File: src/rtl/aqp_esp_uart_pkg.sv
// Shared definitions for the ESP UART TX path: beat width, arbiter states,
// default idle-owner timeout.
package aqp_esp_uart_pkg;

   localparam int ESP_UART_DATA_W        = 9;
   localparam int ARB_TIMEOUT_CYCLES_DEF = 1023;

   typedef enum logic {
      IDLE = 1'b0,
      OWN  = 1'b1
   } arb_state_e;

endpackage

File: src/rtl/aqp_esp_uart_tx_arbiter_rr_pick.sv
// Combinational round-robin picker: returns the first set request bit found
// searching last_i+1, last_i+2, ... modulo N. Reusable by any shared-resource
// arbiter.
module aqp_rr_pick #(
   parameter int N  = 2,
   parameter int IW = $clog2(N)
) (
   input  logic [N-1:0]  req_i,
   input  logic [IW-1:0] last_i,
   output logic          found_o,
   output logic [IW-1:0] idx_o
);

   logic [IW-1:0] cand;

   // Walk candidates from farthest to nearest so the nearest hit wins.
   always_comb begin
      found_o = 1'b0;
      idx_o   = '0;
      cand    = '0;
      for (int k = N; k >= 1; k--) begin
         cand = IW'((int'(last_i) + k) % N);
         if (req_i[cand]) begin
            found_o = 1'b1;
            idx_o   = cand;
         end
      end
   end

endmodule

File: src/rtl/aqp_esp_uart_tx_arbiter.sv
// ESP UART TX FIFO write-port arbiter. Grants one requester for a whole
// packet (through its last beat), round-robin between packets. Bit 8 of each
// beat passes through untouched.
// Optional: define AQP_ESP_TX_ARB_TIMEOUT_EN to force release of an owner
// that leaves valid low for TIMEOUT_CYCLES cycles (pulses timeout_err).
module aqp_esp_uart_tx_arbiter
   import aqp_esp_uart_pkg::*;
#(
   parameter int NUM_REQ        = 2,
   parameter int TIMEOUT_CYCLES = ARB_TIMEOUT_CYCLES_DEF
) (
   input  logic                               clk,
   input  logic                               reset,
   input  logic [NUM_REQ*ESP_UART_DATA_W-1:0] req_data,
   input  logic [NUM_REQ-1:0]                 req_valid,
   input  logic [NUM_REQ-1:0]                 req_last,
   output logic [NUM_REQ-1:0]                 req_ready,
   output logic [ESP_UART_DATA_W-1:0]         fifo_wrdata,
   output logic                               fifo_wr_en,
   input  logic                               fifo_full,
   output logic [NUM_REQ-1:0]                 grant,
   output logic                               timeout_err
);

   localparam int IW = $clog2(NUM_REQ);
   localparam int DW = ESP_UART_DATA_W;

   if (NUM_REQ < 2 || NUM_REQ > 8 || TIMEOUT_CYCLES < 1) begin : g_bad_param
      $error("aqp_esp_uart_tx_arbiter: illegal NUM_REQ or TIMEOUT_CYCLES");
   end

   arb_state_e         state_q;
   logic [NUM_REQ-1:0] grant_q;
   logic [IW-1:0]      gidx_q;
   logic [IW-1:0]      rr_last_q;

   logic               pick_found;
   logic [IW-1:0]      pick_idx;
   logic               own_valid;
   logic               own_last;
   logic [DW-1:0]      own_data;
   logic               accept;

   aqp_rr_pick #(
      .N  (NUM_REQ),
      .IW (IW)
   ) u_pick (
      .req_i   (req_valid),
      .last_i  (rr_last_q),
      .found_o (pick_found),
      .idx_o   (pick_idx)
   );

   // Select the current owner's valid/last/data slice.
   always_comb begin
      own_valid = 1'b0;
      own_last  = 1'b0;
      own_data  = '0;
      for (int i = 0; i < NUM_REQ; i++) begin
         if (gidx_q == IW'(i)) begin
            own_valid = req_valid[i];
            own_last  = req_last[i];
            own_data  = req_data[DW*i +: DW];
         end
      end
   end

   assign accept      = (state_q == OWN) & own_valid & ~fifo_full;
   assign fifo_wr_en  = accept;
   assign fifo_wrdata = own_data;
   assign req_ready   = (state_q == OWN && !fifo_full) ? grant_q : '0;
   assign grant       = grant_q;

`ifdef AQP_ESP_TX_ARB_TIMEOUT_EN
   localparam int CW = $clog2(TIMEOUT_CYCLES + 1);

   logic [CW-1:0] idle_cnt_q;
   logic          timeout_err_q;
   logic          expire;

   // Owner has sat with valid low for TIMEOUT_CYCLES cycles including this one.
   assign expire      = (state_q == OWN) & ~own_valid & (idle_cnt_q == CW'(TIMEOUT_CYCLES - 1));
   assign timeout_err = timeout_err_q;
`else
   assign timeout_err = 1'b0;
`endif

   // Arbiter FSM: pick in IDLE, hold ownership until last beat (or timeout).
   always_ff @(posedge clk or posedge reset) begin
      if (reset) begin
         state_q   <= IDLE;
         grant_q   <= '0;
         gidx_q    <= '0;
         rr_last_q <= IW'(NUM_REQ - 1);
`ifdef AQP_ESP_TX_ARB_TIMEOUT_EN
         idle_cnt_q    <= '0;
         timeout_err_q <= 1'b0;
`endif
      end else begin
`ifdef AQP_ESP_TX_ARB_TIMEOUT_EN
         timeout_err_q <= 1'b0;
`endif
         case (state_q)
            IDLE: begin
               if (pick_found) begin
                  grant_q <= {{(NUM_REQ-1){1'b0}}, 1'b1} << pick_idx;
                  gidx_q  <= pick_idx;
                  state_q <= OWN;
`ifdef AQP_ESP_TX_ARB_TIMEOUT_EN
                  idle_cnt_q <= '0;
`endif
               end
            end
            OWN: begin
               if (accept && own_last) begin
                  rr_last_q <= gidx_q;
                  grant_q   <= '0;
                  state_q   <= IDLE;
               end
`ifdef AQP_ESP_TX_ARB_TIMEOUT_EN
               else if (accept) begin
                  idle_cnt_q <= '0;
               end else if (expire) begin
                  rr_last_q     <= gidx_q;
                  grant_q       <= '0;
                  state_q       <= IDLE;
                  timeout_err_q <= 1'b1;
               end else if (!own_valid) begin
                  idle_cnt_q <= idle_cnt_q + 1'b1;
               end
`endif
            end
            default: begin
               state_q <= IDLE;
               grant_q <= '0;
            end
         endcase
      end
   end

endmodule
File: config.mk
export PLATFORM = asap7
export DESIGN_NAME = aqp_esp_uart_tx_arbiter
export DESIGN_NICKNAME = d
export VERILOG_FILES = /design/src/rtl/aqp_esp_uart_pkg.sv /design/src/rtl/aqp_esp_uart_tx_arbiter_rr_pick.sv /design/src/rtl/aqp_esp_uart_tx_arbiter.sv
export SDC_FILE = /design/constraint.sdc
export NUM_CORES = 1
export LEC_CHECK = 0
export ABC_CLOCK_PERIOD_IN_PS = 168
export BUFFER_PORTS_ARGS = -buffer_cell BUFx2_ASAP7_75t_R
export CAP_MARGIN = 10
export CORE_MARGIN = 0.5
export CORE_UTILIZATION = 39
export CORNER = BC
export CTS_CLUSTER_DIAMETER = 15
export DETAILED_ROUTE_END_ITERATION = 10
export PLACE_DENSITY_LB_ADDON = 0.25
export SYNTH_ARGS = -nofsm -noshare
export SYNTH_HDL_FRONTEND = slang
export SYNTH_HIERARCHICAL = 1
export SYNTH_MINIMUM_KEEP_SIZE = 0
export SYNTH_SLANG_ARGS = --single-unit
File: constraint.sdc
# times in ps, capacitances in fF
create_clock -name clk -period 168 [get_ports clk]
set_clock_uncertainty 5 [all_clocks]
set_input_delay 16.8 -clock clk [delete_from_list [all_inputs] [get_ports clk]]
set_output_delay 16.8 -clock clk [all_outputs]
set_load 1 [all_outputs]
==> implementation parameters, run 1 <==
Parameter                              Value

Timing
  Worst hold slack ... 2.256 ps
  Unrepaired setup endpoints after global routing ... true
  Sum Neg Setup Slack ... -0.2556 ps
  Final critical-path share of the clock period ... 100.2%
  Count of final setup violators ... 1
  Count of final hold-check violations ... 0
  Peak clock frequency supported by timing ... slightly below 6000 MHz
  Final critical-path setup slack ... -0.2556 ps
  Remaining max-slew budget at the tightest pin ... 87.83%
  Fin. max-slew vios ... 0
  Tmin final ... approximately 170 ps
  Transition at the pin with the smallest max-transition slack ... 38.94 ps

Logic synthesis
  Cell types occupying the most area after synthesis ... DFFASRHQNx1_ASAP7_75t_R 30%, AND2x2_ASAP7_75t_R 18%, AO21x1_ASAP7_75t_R 14%, AOI21x1_ASAP7_75t_R 5.5%, NOR2x1_ASAP7_75t_R 5.5%
  Synth Instances ... 58
  Yosys warnings ... 33
  Sequential element share of the synthesized area ... 29.68%
  Area share of the largest cell type after synthesis ... 29.68%
  Avg Synthesized Cell Area ... 0.1101 µm²
  Flip-flop and latch count after synthesis ... 5
  Count of unique library cells instantiated by Yosys ... 18
  Yosys top cell by area ... DFFASRHQNx1_ASAP7_75t_R
  Mapped cell area ... 6.386 µm²

Drt
  Wirelength, routed ... 158 µm
  DR WL/cell ... 1.170 µm
  Initial detailed-routing violation count ... 0
  DRC violations left ... 0
  Initial DRT Pass Iterations ... 1
  Antenna-violating nets left ... 0
  Vias after detailed routing ... a little over 700
  Vias per cell ... ~5.3

Worst setup path
  Setup crit start kind ... flop
  Length in cells of the worst reg-to-reg path ... 5
  Reg-to-reg slack, setup ... 13 ps
  Critical path type ... reg -> out
  Crit Reg-Reg Endpoint ... grant[1]
  Critical path data arrival time ... around 150 ps
  Critical path peak fanout ... 5
  Kind of end point of the critical path ... output pin
  Required time of the critical path ... 146 ps
  Crit Reg-Reg Startpoint ... gidx_q

Clock tree
  Clock-pin slew on the worst setup and hold paths ... between 8 and 9 ps
  Max H-tree Level ... 1
  Number of buffers added by the clock tree synthesis step ... 3
  Deepest clock path buffer count ... 2
  Source-to-sink clock delay at the later pin of the worst-skew pair ... ~26 ps
  Library cell used as clock root buffer ... BUFx2_ASAP7_75t_R
  Total clock sinks ... 5
  CTS tree ... done

Floorplanning
  Number of cell rows ... 14
  I/O pin count ... 40
  DIE AREA ... 25.46 µm²
  Chip width ... around 5.0 µm
  Vert. Die Dim ... 5.046 µm
  Area of the core ... 15.10 µm²
  Effective utilization at floorplan ... 42.28%

Global route
  Global-route wire length before repair ... 234 µm
  Largest net degree at the start of global routing ... 11
  Via count of the first global-routing pass ... 648
  Total global routing overflow ... 0
  All-layer global routing usage ... between 7 and 8%

Final layout
  Proportion of layout cells with a drive suffix above 1 ... a little under two thirds
  Layout Nets ... roughly 130
  Area added between synthesis and finish ... 73.97%
  Total of fill cells in the finished design ... 99
  Final core utilization ... 73.55%
  Number of antenna repair diodes ... 0

Power
  Internal ... 0.0002931 W
  Fraction of power consumed by combinational cells ... 68.4%
  Switch share ... 35.08%
  Power density over the cells ... 40640 nW/µm²
  Static leakage ... 6.508 nW
  Sequential power share ... 20.8%
  Maximum resistive drop on vdd ... 10500 µV
  Power Total ... around 0.00045 W
  Clock power frac ... 10.9%
  Power spent charging and discharging nets ... 0.0001584 W

Placed design
  Input/output buffers ... 38
  Detailed placement HPWL ... 133.4 µm
  Final RePlAce weighted congestion ... 0.5061
  Worst slack after detailed placement ... roughly 20 ps

Flow run
  Maximum capacitance violations ... 0

Run status
  Result of the run ... finished, violations left
  Violated checks ... setup timing

Min path
  Worst min path class ... in -> async
## worst max path at each step
stage          startpoint             end  slack, ps  cells past startpoint
2_1_floorplan      gidx_q        grant[0]         27                      5
3_3_place_gp       gidx_q        grant[1]         23                      4
3_5_place_dp       gidx_q        grant[1]         20                      4
4_1_cts            gidx_q  fifo_wrdata[8]      -0.08                      4
5_1_grt            gidx_q  fifo_wrdata[5]         -4                      4
6_report           gidx_q  fifo_wrdata[8]       -0.3                      4
## registers in the layout, indices dropped and copies added, names as in the netlist
register	count
grant	2
rr_last_q	1
state_q	1
gidx_q	1
## stage by stage
| step | std cells | area (µm²) |
|---|---|---|
| finish | 135 | 11.11 |
| global route | 135 | 11.11 |
| CTS | 133 | 10.51 |
| detailed placement | 127 | 10.03 |
| global placement | 127 | 10.03 |
| floorplan | 62 | 6.561 |
## placed cells by master (no fill, tap or decap), types with 2 or more instances in the layout
cell type and n:
BUFx2_ASAP7_75t_R 37, AO21x1_ASAP7_75t_R 10, BUFx3_ASAP7_75t_R 10, AND2x2_ASAP7_75t_R 8, INVx1_ASAP7_75t_R 6, AND2x4_ASAP7_75t_R 6
DFFASRHQNx1_ASAP7_75t_R 5, TIEHIx1_ASAP7_75t_R 5, NOR2x1_ASAP7_75t_R 4, AOI21x1_ASAP7_75t_R 3, OR2x2_ASAP7_75t_R 2, INVx2_ASAP7_75t_R 2
AO32x1_ASAP7_75t_R 2, OA21x2_ASAP7_75t_R 2
## power by group through the flow
stage	sequential (W)	clock [W]	combinational [W]
3_3_place_gp	0.0000914	0	0.000257
6_report	0.0000938	0.0000491	0.000309
2_1_floorplan	0.0000896	0	0.000183
3_5_place_dp	0.0000927	0	0.000259
4_1_cts	0.0000921	0.0000499	0.000270
5_1_grt	0.0000949	0.0000514	0.000321
## synthesized netlist by cell type
cell type                instances
AND2x2_ASAP7_75t_R              13
AO21x1_ASAP7_75t_R              10
INVx1_ASAP7_75t_R                7
DFFASRHQNx1_ASAP7_75t_R          5
NOR2x1_ASAP7_75t_R               4
AOI21x1_ASAP7_75t_R              3
AO32x1_ASAP7_75t_R               2
BUFx2_ASAP7_75t_R                2
OA21x2_ASAP7_75t_R               2
OR2x2_ASAP7_75t_R                2
AND2x4_ASAP7_75t_R               1
AND4x1_ASAP7_75t_R               1
BUFx6f_ASAP7_75t_R               1
INVx2_ASAP7_75t_R                1
NAND2x1_ASAP7_75t_R              1
OR3x1_ASAP7_75t_R                1
TIEHIx1_ASAP7_75t_R              1
TIELOx1_ASAP7_75t_R              1
## critical path, stage by stage (launching register included)
cell                     delay (ps)
DFFASRHQNx1_ASAP7_75t_R          53
BUFx3_ASAP7_75t_R                23
AND2x2_ASAP7_75t_R               15
AO21x1_ASAP7_75t_R               15
BUFx2_ASAP7_75t_R                14
## cell type report
type	instances	area, µm²	share of cell area, %
flip-flops and latches	5	1.895	17.06
repair buffers	44	3.426	30.84
well taps	28	0.8165	7.349
inverters	8	0.3791	3.412
multi-input cells	40	4.039	36.35
clock buffers	4	0.2916	2.625
tie cells	6	0.2624	2.362
## repair_timing
item                                   4_1_cts  5_1_grt
hold buffers                                 1        0
endpoints found under the hold margin        5        0
setup endpoints to repair                    9        9
setup buffers                                1        1
cloned                                       0        1
resized for setup                            2       13
pin swaps                                    1        8
## kinds of logic after synthesis
family | synth area share [%]
buffers and inverters | 10.27
AO/OA/AOI/OAI | 26.03
other | 1.370
AND/OR/NAND/NOR | 32.65
flip-flops | 29.68
## per-layer routing
layer	vias up	global-route usage [%]	wire length (µm)
M1	276	-	-
M2	338	15.33	45
M3	63	15.12	74
M4	34	4.461	25
M5	0	3.854	13
M6	0	0	0
M7	-	0	0
(Power assumes the default switching activity.)
==> inputs of run 2 (changes only) <==
--- a/config.mk
+++ b/config.mk
@@ -11,9 +11,11 @@
 export CORE_MARGIN = 0.5
 export CORE_UTILIZATION = 39
 export CORNER = BC
+export CTS_BUF_LIST = BUFx16f_ASAP7_75t_R
 export CTS_CLUSTER_DIAMETER = 15
 export DETAILED_ROUTE_END_ITERATION = 10
 export PLACE_DENSITY_LB_ADDON = 0.25
+export RECOVER_POWER = 25
 export SYNTH_ARGS = -nofsm -noshare
 export SYNTH_HDL_FRONTEND = slang
 export SYNTH_HIERARCHICAL = 1
==> run 2 against run 1 <==
Against the previous run:
- the flow now finishes without violations
- hold slack better by 1.9 ps
- setup slack better by 0.47 ps
- sequential share of layout area shrank 0.65 points
- largest power group unchanged
- sequential power up 0.6%
- critical path type unchanged
- utilization grew 2.9 points
- routed wire length is 1.9% higher
- power grew 29%
- highest routed layer unchanged
- sequential cell count unchanged
- largest cell class unchanged
- register-to-register slack hardly changed
==> implementation parameters, run 2 (synthesized netlist as in run 1, its figures left out) <==
Parameter                              Value

Worst setup path
  Critical path data arrival time ... 146 ps (about the same)
  Required time of the critical path ... 146 ps (about the same)
  Longest individual stage delay on the worst path ... 52 ps (about the same)
  Kind of end point of the critical path ... output pin
  Critical path type ... reg -> out
  Setup crit start kind ... flop
  Critical path peak fanout ... 5 (unchanged)
  Master of the slowest instance on the critical path ... DFFASRHQNx1_ASAP7_75t_R
  Critical path cell sequence ... BUFx3, AND2x2, AO21x1, BUFx2

Floorplanning
  I/O pin count ... 40 (unchanged)
  Vert. Die Dim ... 5.046 µm (unchanged)
  DIE AREA ... 25.46 µm² (unchanged)
  Chip width ... 5.046 µm (unchanged)
  Number of cell rows ... 14 (unchanged)
  Effective utilization at floorplan ... 42.28% (unchanged)
  Area of the core ... 15.10 µm² (unchanged)

Placed design
  Input/output buffers ... 38 (unchanged)
  Post-detailed-placement cell area ... 10.03 µm² (unchanged)
  Final RePlAce weighted congestion ... 0.5061 (unchanged)
  Detailed placement HPWL ... 133.4 µm (unchanged)

Drt
  Initial detailed-routing violation count ... 3 (+3)
  Wirelength, routed ... 161 µm (+1.9%)
  Antenna-violating nets left ... 0 (unchanged)
  Initial DRT Pass Iterations ... 2 (+1)
  Vias after detailed routing ... 705 (-0.84%)
  DR WL/cell ... 1.193 µm (+1.9%)
  DRC violations left ... 0 (unchanged)
  Vias per cell ... 5.222 (-0.84%)

Final layout
  Footprint of the flip-flops and latches ... 1.895 µm² (unchanged)
  Multi-input gate area ... 3.805 µm² (-5.8%)
  Final core utilization ... 76.45% (+2.9 points)
  Total of fill cells in the finished design ... 94 (-5.1%)
  Area added between synthesis and finish ... 80.82%
  Most common cell after layout, fill and taps aside ... BUFx2_ASAP7_75t_R
  Flip-flop count of the largest register after layout ... 2 (unchanged)
  Layout Nets ... 133 (unchanged)
  Proportion of layout cells with a drive suffix above 1 ... 62.62% (-0.93 points)
  Layout Cell Area excl Fill ... 11.55 µm² (+3.9%)
  Number of antenna repair diodes ... 0 (unchanged)
  Commonest cells after routing, fill and taps aside ... 36 x BUFx2_ASAP7_75t_R, 12 x AND2x2_ASAP7_75t_R, 10 x AO21x1_ASAP7_75t_R

Power
  Power density over the cells ... 50590 nW/µm² (+24%)
  Maximum resistive drop on vdd ... 12150 µV (+16%)
  Static leakage ... 6.905 nW (+6.1%)
  Power Total ... 0.0005841 W (+29%)

Timing
  Tmin final ... 167.8 ps (-0.4733 ps)
  Transition at the pin with the smallest max-transition slack ... 39.33 ps (+0.3925 ps)
  Sum Neg Setup Slack ... 0 ps (+0.2556 ps)
  Worst hold slack ... 4.118 ps (+1.862 ps)
  Final critical-path share of the clock period ... 99.87% (-0.28 points)
  Count of final hold-check violations ... 0 (unchanged)
  Fin. max-slew vios ... 0 (unchanged)
  Count of final setup violators ... 0 (-1)
  Unrepaired setup endpoints after global routing ... true
  Remaining max-slew budget at the tightest pin ... 87.71% (-0.12 points)
  Peak clock frequency supported by timing ... 5960 MHz (+0.28%)

Global route
  Largest net degree at the start of global routing ... 11 (unchanged)
  Global-route wire length before repair ... 242 µm (+3.4%)
  Total global routing overflow ... 0 (unchanged)
  Global routing's busiest layer ... M3
  M3 Track Usage GR ... 15.83% (+0.71 points)
  M2 Use GR ... 15.50% (+0.17 points)
  All-layer global routing usage ... 8.191% (+0.33 points)
  Via count of the first global-routing pass ... 656 (+1.2%)
  GR Util M4 ... 4.647% (+0.19 points)

Flow run
  Maximum capacitance violations ... 0 (unchanged)

Clock tree
  Clock-pin slew on the worst setup and hold paths ... 5 ps (-4 ps)
  Library cell used as clock root buffer ... BUFx16f_ASAP7_75t_R
  Deepest clock path buffer count ... 2 (unchanged)
  Max H-tree Level ... 1 (unchanged)
  Total clock sinks ... 5 (unchanged)
  CTS tree ... done
  Source-to-sink clock delay at the later pin of the worst-skew pair ... 26 ps (about the same)
  Number of buffers added by the clock tree synthesis step ... 3 (unchanged)

Run status
  Result of the run ... completed

Min path
  Worst min path class ... in -> async
## run 2: stage by stage
step	worst slack (ps)	instances
6_report	0.2177	135
5_1_grt	-3.381	135
4_1_cts	0.7489	133
3_5_place_dp	20.47	127
3_3_place_gp	23.19	127
2_1_floorplan	26.78	62
## run 2: what timing repair did
item | in CTS | in global routing
hold buffers | 1 | 0
hold endpoints to repair | 5 | 0
setup buffers | 1 | 1
pin swaps | 0 | 4
resized for setup | 1 | 7
endpoints found under the setup margin | 9 | 9
cloned | 0 | 1
## run 2: area by class of cell
type	instances	share of cell area [%]
multi-input combinational	40	32.95
timing repair buffer	44	29.29
sequential	5	16.41
clock buffer	3	8.333
tap	28	7.071
inverter	8	3.283
tie	6	2.273
clock inverter	1	0.3788
## run 2: worst paths after layout
path / cells after the start / end / start / slack [ps]
max in group asynchronous: 3 / rr_last_q / reset / 131
worst max register to register: 5 / grant[1] / gidx_q / 14
worst min register to register: 2 / grant[1] / grant[1] / 48
worst max-delay path: 4 / fifo_wrdata[3] / gidx_q / 0.2
worst min-delay path: 3 / gidx_q / reset / 4
min in group clk: 3 / grant[1] / req_valid[0] / 13
## run 2: where the power goes
group | internal, W | switching, W | leakage, nW
clock | 0.000163 | 0.0000330 | 0.995
combinational | 0.000177 | 0.000117 | 5.33
sequential | 0.0000743 | 0.0000201 | 0.584
total | 0.000414 | 0.000170 | 6.90
## run 2: critical path, delay by kind of cell (launching register included)
family	cells	cell delay [ps]
and+or+nand+nor	1	16
DFF	1	52
AOI/OAI and AO/OA	1	15
buffers and inverters	2	36
## run 2: per-layer routing
layer | wire length (µm) | vias up
M5 | 15 | 0
M4 | 30 | 31
M3 | 73 | 70
M7 | 0 | -
M2 | 41 | 328
M1 | - | 276
M6 | 0 | 0
==> inputs of run 3 (changes only) <==
==> constraint.sdc (replaced) <==
# times in ps, capacitances in fF
create_clock -name clk -period 168 [get_ports clk]
set_clock_uncertainty 5 [all_clocks]
set_input_delay 25.2 -clock clk [delete_from_list [all_inputs] [get_ports clk]]
set_output_delay 25.2 -clock clk [all_outputs]
set_load 1 [all_outputs]
==> run 3 against run 2 <==
Against the previous run:
- cell count is the same
- register-to-register slack lost 9 ps
- critical path type unchanged
- largest power group unchanged
- maximum frequency shrank 2.2%
- sequential power shrank 3.4%
- global-route usage grew 0.26 points
- highest routed layer unchanged
- via count shrank 6.2%
- the run now ends with setup timing unresolved
==> implementation parameters, run 3 (synthesized netlist as in run 1, its figures left out) <==
Parameter                              Value

Timing
  Final critical-path setup slack ... -3.548 ps (-3.766 ps)
  Tmin final ... 171.5 ps (+3.766 ps)
  Unrepaired setup endpoints after global routing ... true
  Fin. max-slew vios ... 0 (unchanged)
  Transition at the pin with the smallest max-transition slack ... 42.00 ps (+2.666 ps)
  Count of final hold-check violations ... 0 (unchanged)
  Remaining max-slew budget at the tightest pin ... 86.88% (-0.83 points)
  Count of final setup violators ... 7 (+7)
  Final critical-path share of the clock period ... 102.1% (+2.2 points)
  Peak clock frequency supported by timing ... 5829 MHz (-2.2%)

Placed design
  Worst slack after detailed placement ... 16.17 ps (-4.296 ps)
  Detailed placement HPWL ... 125.9 µm (-5.6%)
  Input/output buffers ... 38 (unchanged)
  Final RePlAce weighted congestion ... 0.4954 (-2.1%)

Final layout
  Proportion of layout cells with a drive suffix above 1 ... 62.62% (unchanged)
  Most common cell after layout, fill and taps aside ... BUFx2_ASAP7_75t_R
  Number of antenna repair diodes ... 0 (unchanged)
  Final core utilization ... 76.06% (-0.39 points)
  Flip-flop count of the largest register after layout ... 2 (unchanged)
  Commonest cells after routing, fill and taps aside ... 36 x BUFx2_ASAP7_75t_R, 12 x AND2x2_ASAP7_75t_R, 10 x AO21x1_ASAP7_75t_R
  Layout Nets ... 133 (unchanged)
  Area added between synthesis and finish ... 79.91%

Worst setup path
  Kind of end point of the critical path ... output pin
  Setup crit start kind ... flop
  Critical path peak fanout ... 6 (+1)
  Critical path buffer and inverter count ... 2 (unchanged)
  Critical path data arrival time ... 141 ps (-5 ps)
  Required time of the critical path ... 138 ps (-8 ps)
  Master of the slowest instance on the critical path ... DFFASRHQNx1_ASAP7_75t_R
  Longest individual stage delay on the worst path ... 46 ps (-6 ps)
  Kind of cell adding the most delay to the critical path ... flip-flops
  Critical path type ... reg -> out
  Most common cell on crit path ... BUFx3_ASAP7_75t_R
  Critical path cell sequence ... BUFx3, AND2x4, AOI21x1, NOR2x1, BUFx3

Floorplanning
  Number of cell rows ... 14 (unchanged)
  I/O pin count ... 40 (unchanged)
  Area of the core ... 15.10 µm² (unchanged)
  Vert. Die Dim ... 5.046 µm (unchanged)
  Effective utilization at floorplan ... 42.28% (unchanged)
  Chip width ... 5.046 µm (unchanged)
  DIE AREA ... 25.46 µm² (unchanged)

Clock tree
  Library cell used as clock root buffer ... BUFx16f_ASAP7_75t_R
  Total clock sinks ... 5 (unchanged)
  Deepest clock path buffer count ... 2 (unchanged)
  Clock-pin slew on the worst setup and hold paths ... 5 ps (about the same)
  Number of buffers added by the clock tree synthesis step ... 3 (unchanged)
  Source-to-sink clock delay at the later pin of the worst-skew pair ... 26 ps (about the same)
  CTS tree ... done
  Total of hold buffers inserted after clock tree synthesis ... 0 (-1)
  Max H-tree Level ... 1 (unchanged)

Global route
  Global-route wire length before repair ... 237 µm (-2.1%)
  Largest net degree at the start of global routing ... 8 (-3)
  All-layer global routing usage ... 8.451% (+0.26 points)
  Global routing's busiest layer ... M2
  GR Util M4 ... 6.320% (+1.7 points)
  M3 Track Usage GR ... 14.98% (-0.86 points)
  M2 Use GR ... 15.65% (+0.14 points)
  Total global routing overflow ... 0 (unchanged)
  Via count of the first global-routing pass ... 659 (+0.46%)

Power
  Power density over the cells ... 50420 nW/µm² (-0.32%)
  Static leakage ... 6.842 nW (-0.91%)
  Maximum resistive drop on vdd ... 15480 µV (+27%)

Min path
  Worst min path class ... in -> async

Drt
  Wirelength, routed ... 153 µm (-5.0%)
  Initial DRT Pass Iterations ... 2 (unchanged)
  DR WL/cell ... 1.133 µm (-5.0%)
  Initial detailed-routing violation count ... 7 (+4)
  Vias per cell ... 4.896 (-6.2%)
  Antenna-violating nets left ... 0 (unchanged)
  Vias after detailed routing ... 661 (-6.2%)
  DRC violations left ... 0 (unchanged)

Run status
  Violated checks ... setup timing
  Result of the run ... finished, violations left

Flow run
  Maximum capacitance violations ... 0 (unchanged)
## run 3: cell count changes in the layout (fill, tap and decap cells not counted)
| cell | delta |
|---|---|
| BUFx6f_ASAP7_75t_R | -1 |
| BUFx3_ASAP7_75t_R | +1 |
## run 3: final timing paths
kind	start	end	slack, ps	cells past startpoint
max	gidx_q	fifo_wr_en	-4	5
min	reset	state_q	0.3	2
max reg2reg	gidx_q	grant[0]	6	6
min reg2reg	rr_last_q	rr_last_q	47	2
max in group asynchronous	reset	rr_last_q	135	2
min in group clk	req_last[1]	rr_last_q	20	3
## run 3: cell type report
| class | instances | area [µm²] |
|---|---|---|
| inverter | 8 | 0.3791 |
| clock inverter | 1 | 0.04374 |
| sequential | 5 | 1.895 |
| multi-input combinational | 40 | 3.805 |
| tap | 28 | 0.8165 |
| timing repair buffer | 44 | 3.324 |
| fill | 94 | 3.616 |
| tie | 6 | 0.2624 |
| clock buffer | 3 | 0.9623 |
## run 3: where the power goes
part	switching, W	internal [W]	total, W
clock	0.0000332	0.000163	0.000196
sequential	0.0000169	0.0000743	0.0000912
combinational	0.000116	0.000175	0.000292
total	0.000166	0.000413	0.000579
## run 3: metal layers
layer	vias to the layer above	wire, µm
M1	276	-
M2	301	44
M3	54	66
M4	30	23
M5	0	18
M6	0	0
M7	-	0
## run 3: per-stage QoR
stage | power, W | instance area (µm²) | std cells | TNS, ps | hold slack (ps)
6_report | 0.0005793 | 11.49 | 135 | -10.45 | 0.2946
5_1_grt | 0.0005998 | 11.49 | 135 | -59.83 | 0.4585
4_1_cts | 0.0005822 | 11.49 | 135 | -18.67 | 0.4393
3_5_place_dp | 0.0003500 | 10.03 | 127 | 0 | 29.00
3_3_place_gp | 0.0003475 | 10.03 | 127 | 0 | 29.14
2_1_floorplan | 0.0002722 | 6.561 | 62 | 0 | 17.25
## run 3: repair_timing
item,in CTS,in global routing
cloned,1,0
pin swaps,0,0
resized for setup,5,0
setup buffers,3,0
setup endpoints to repair,8,11
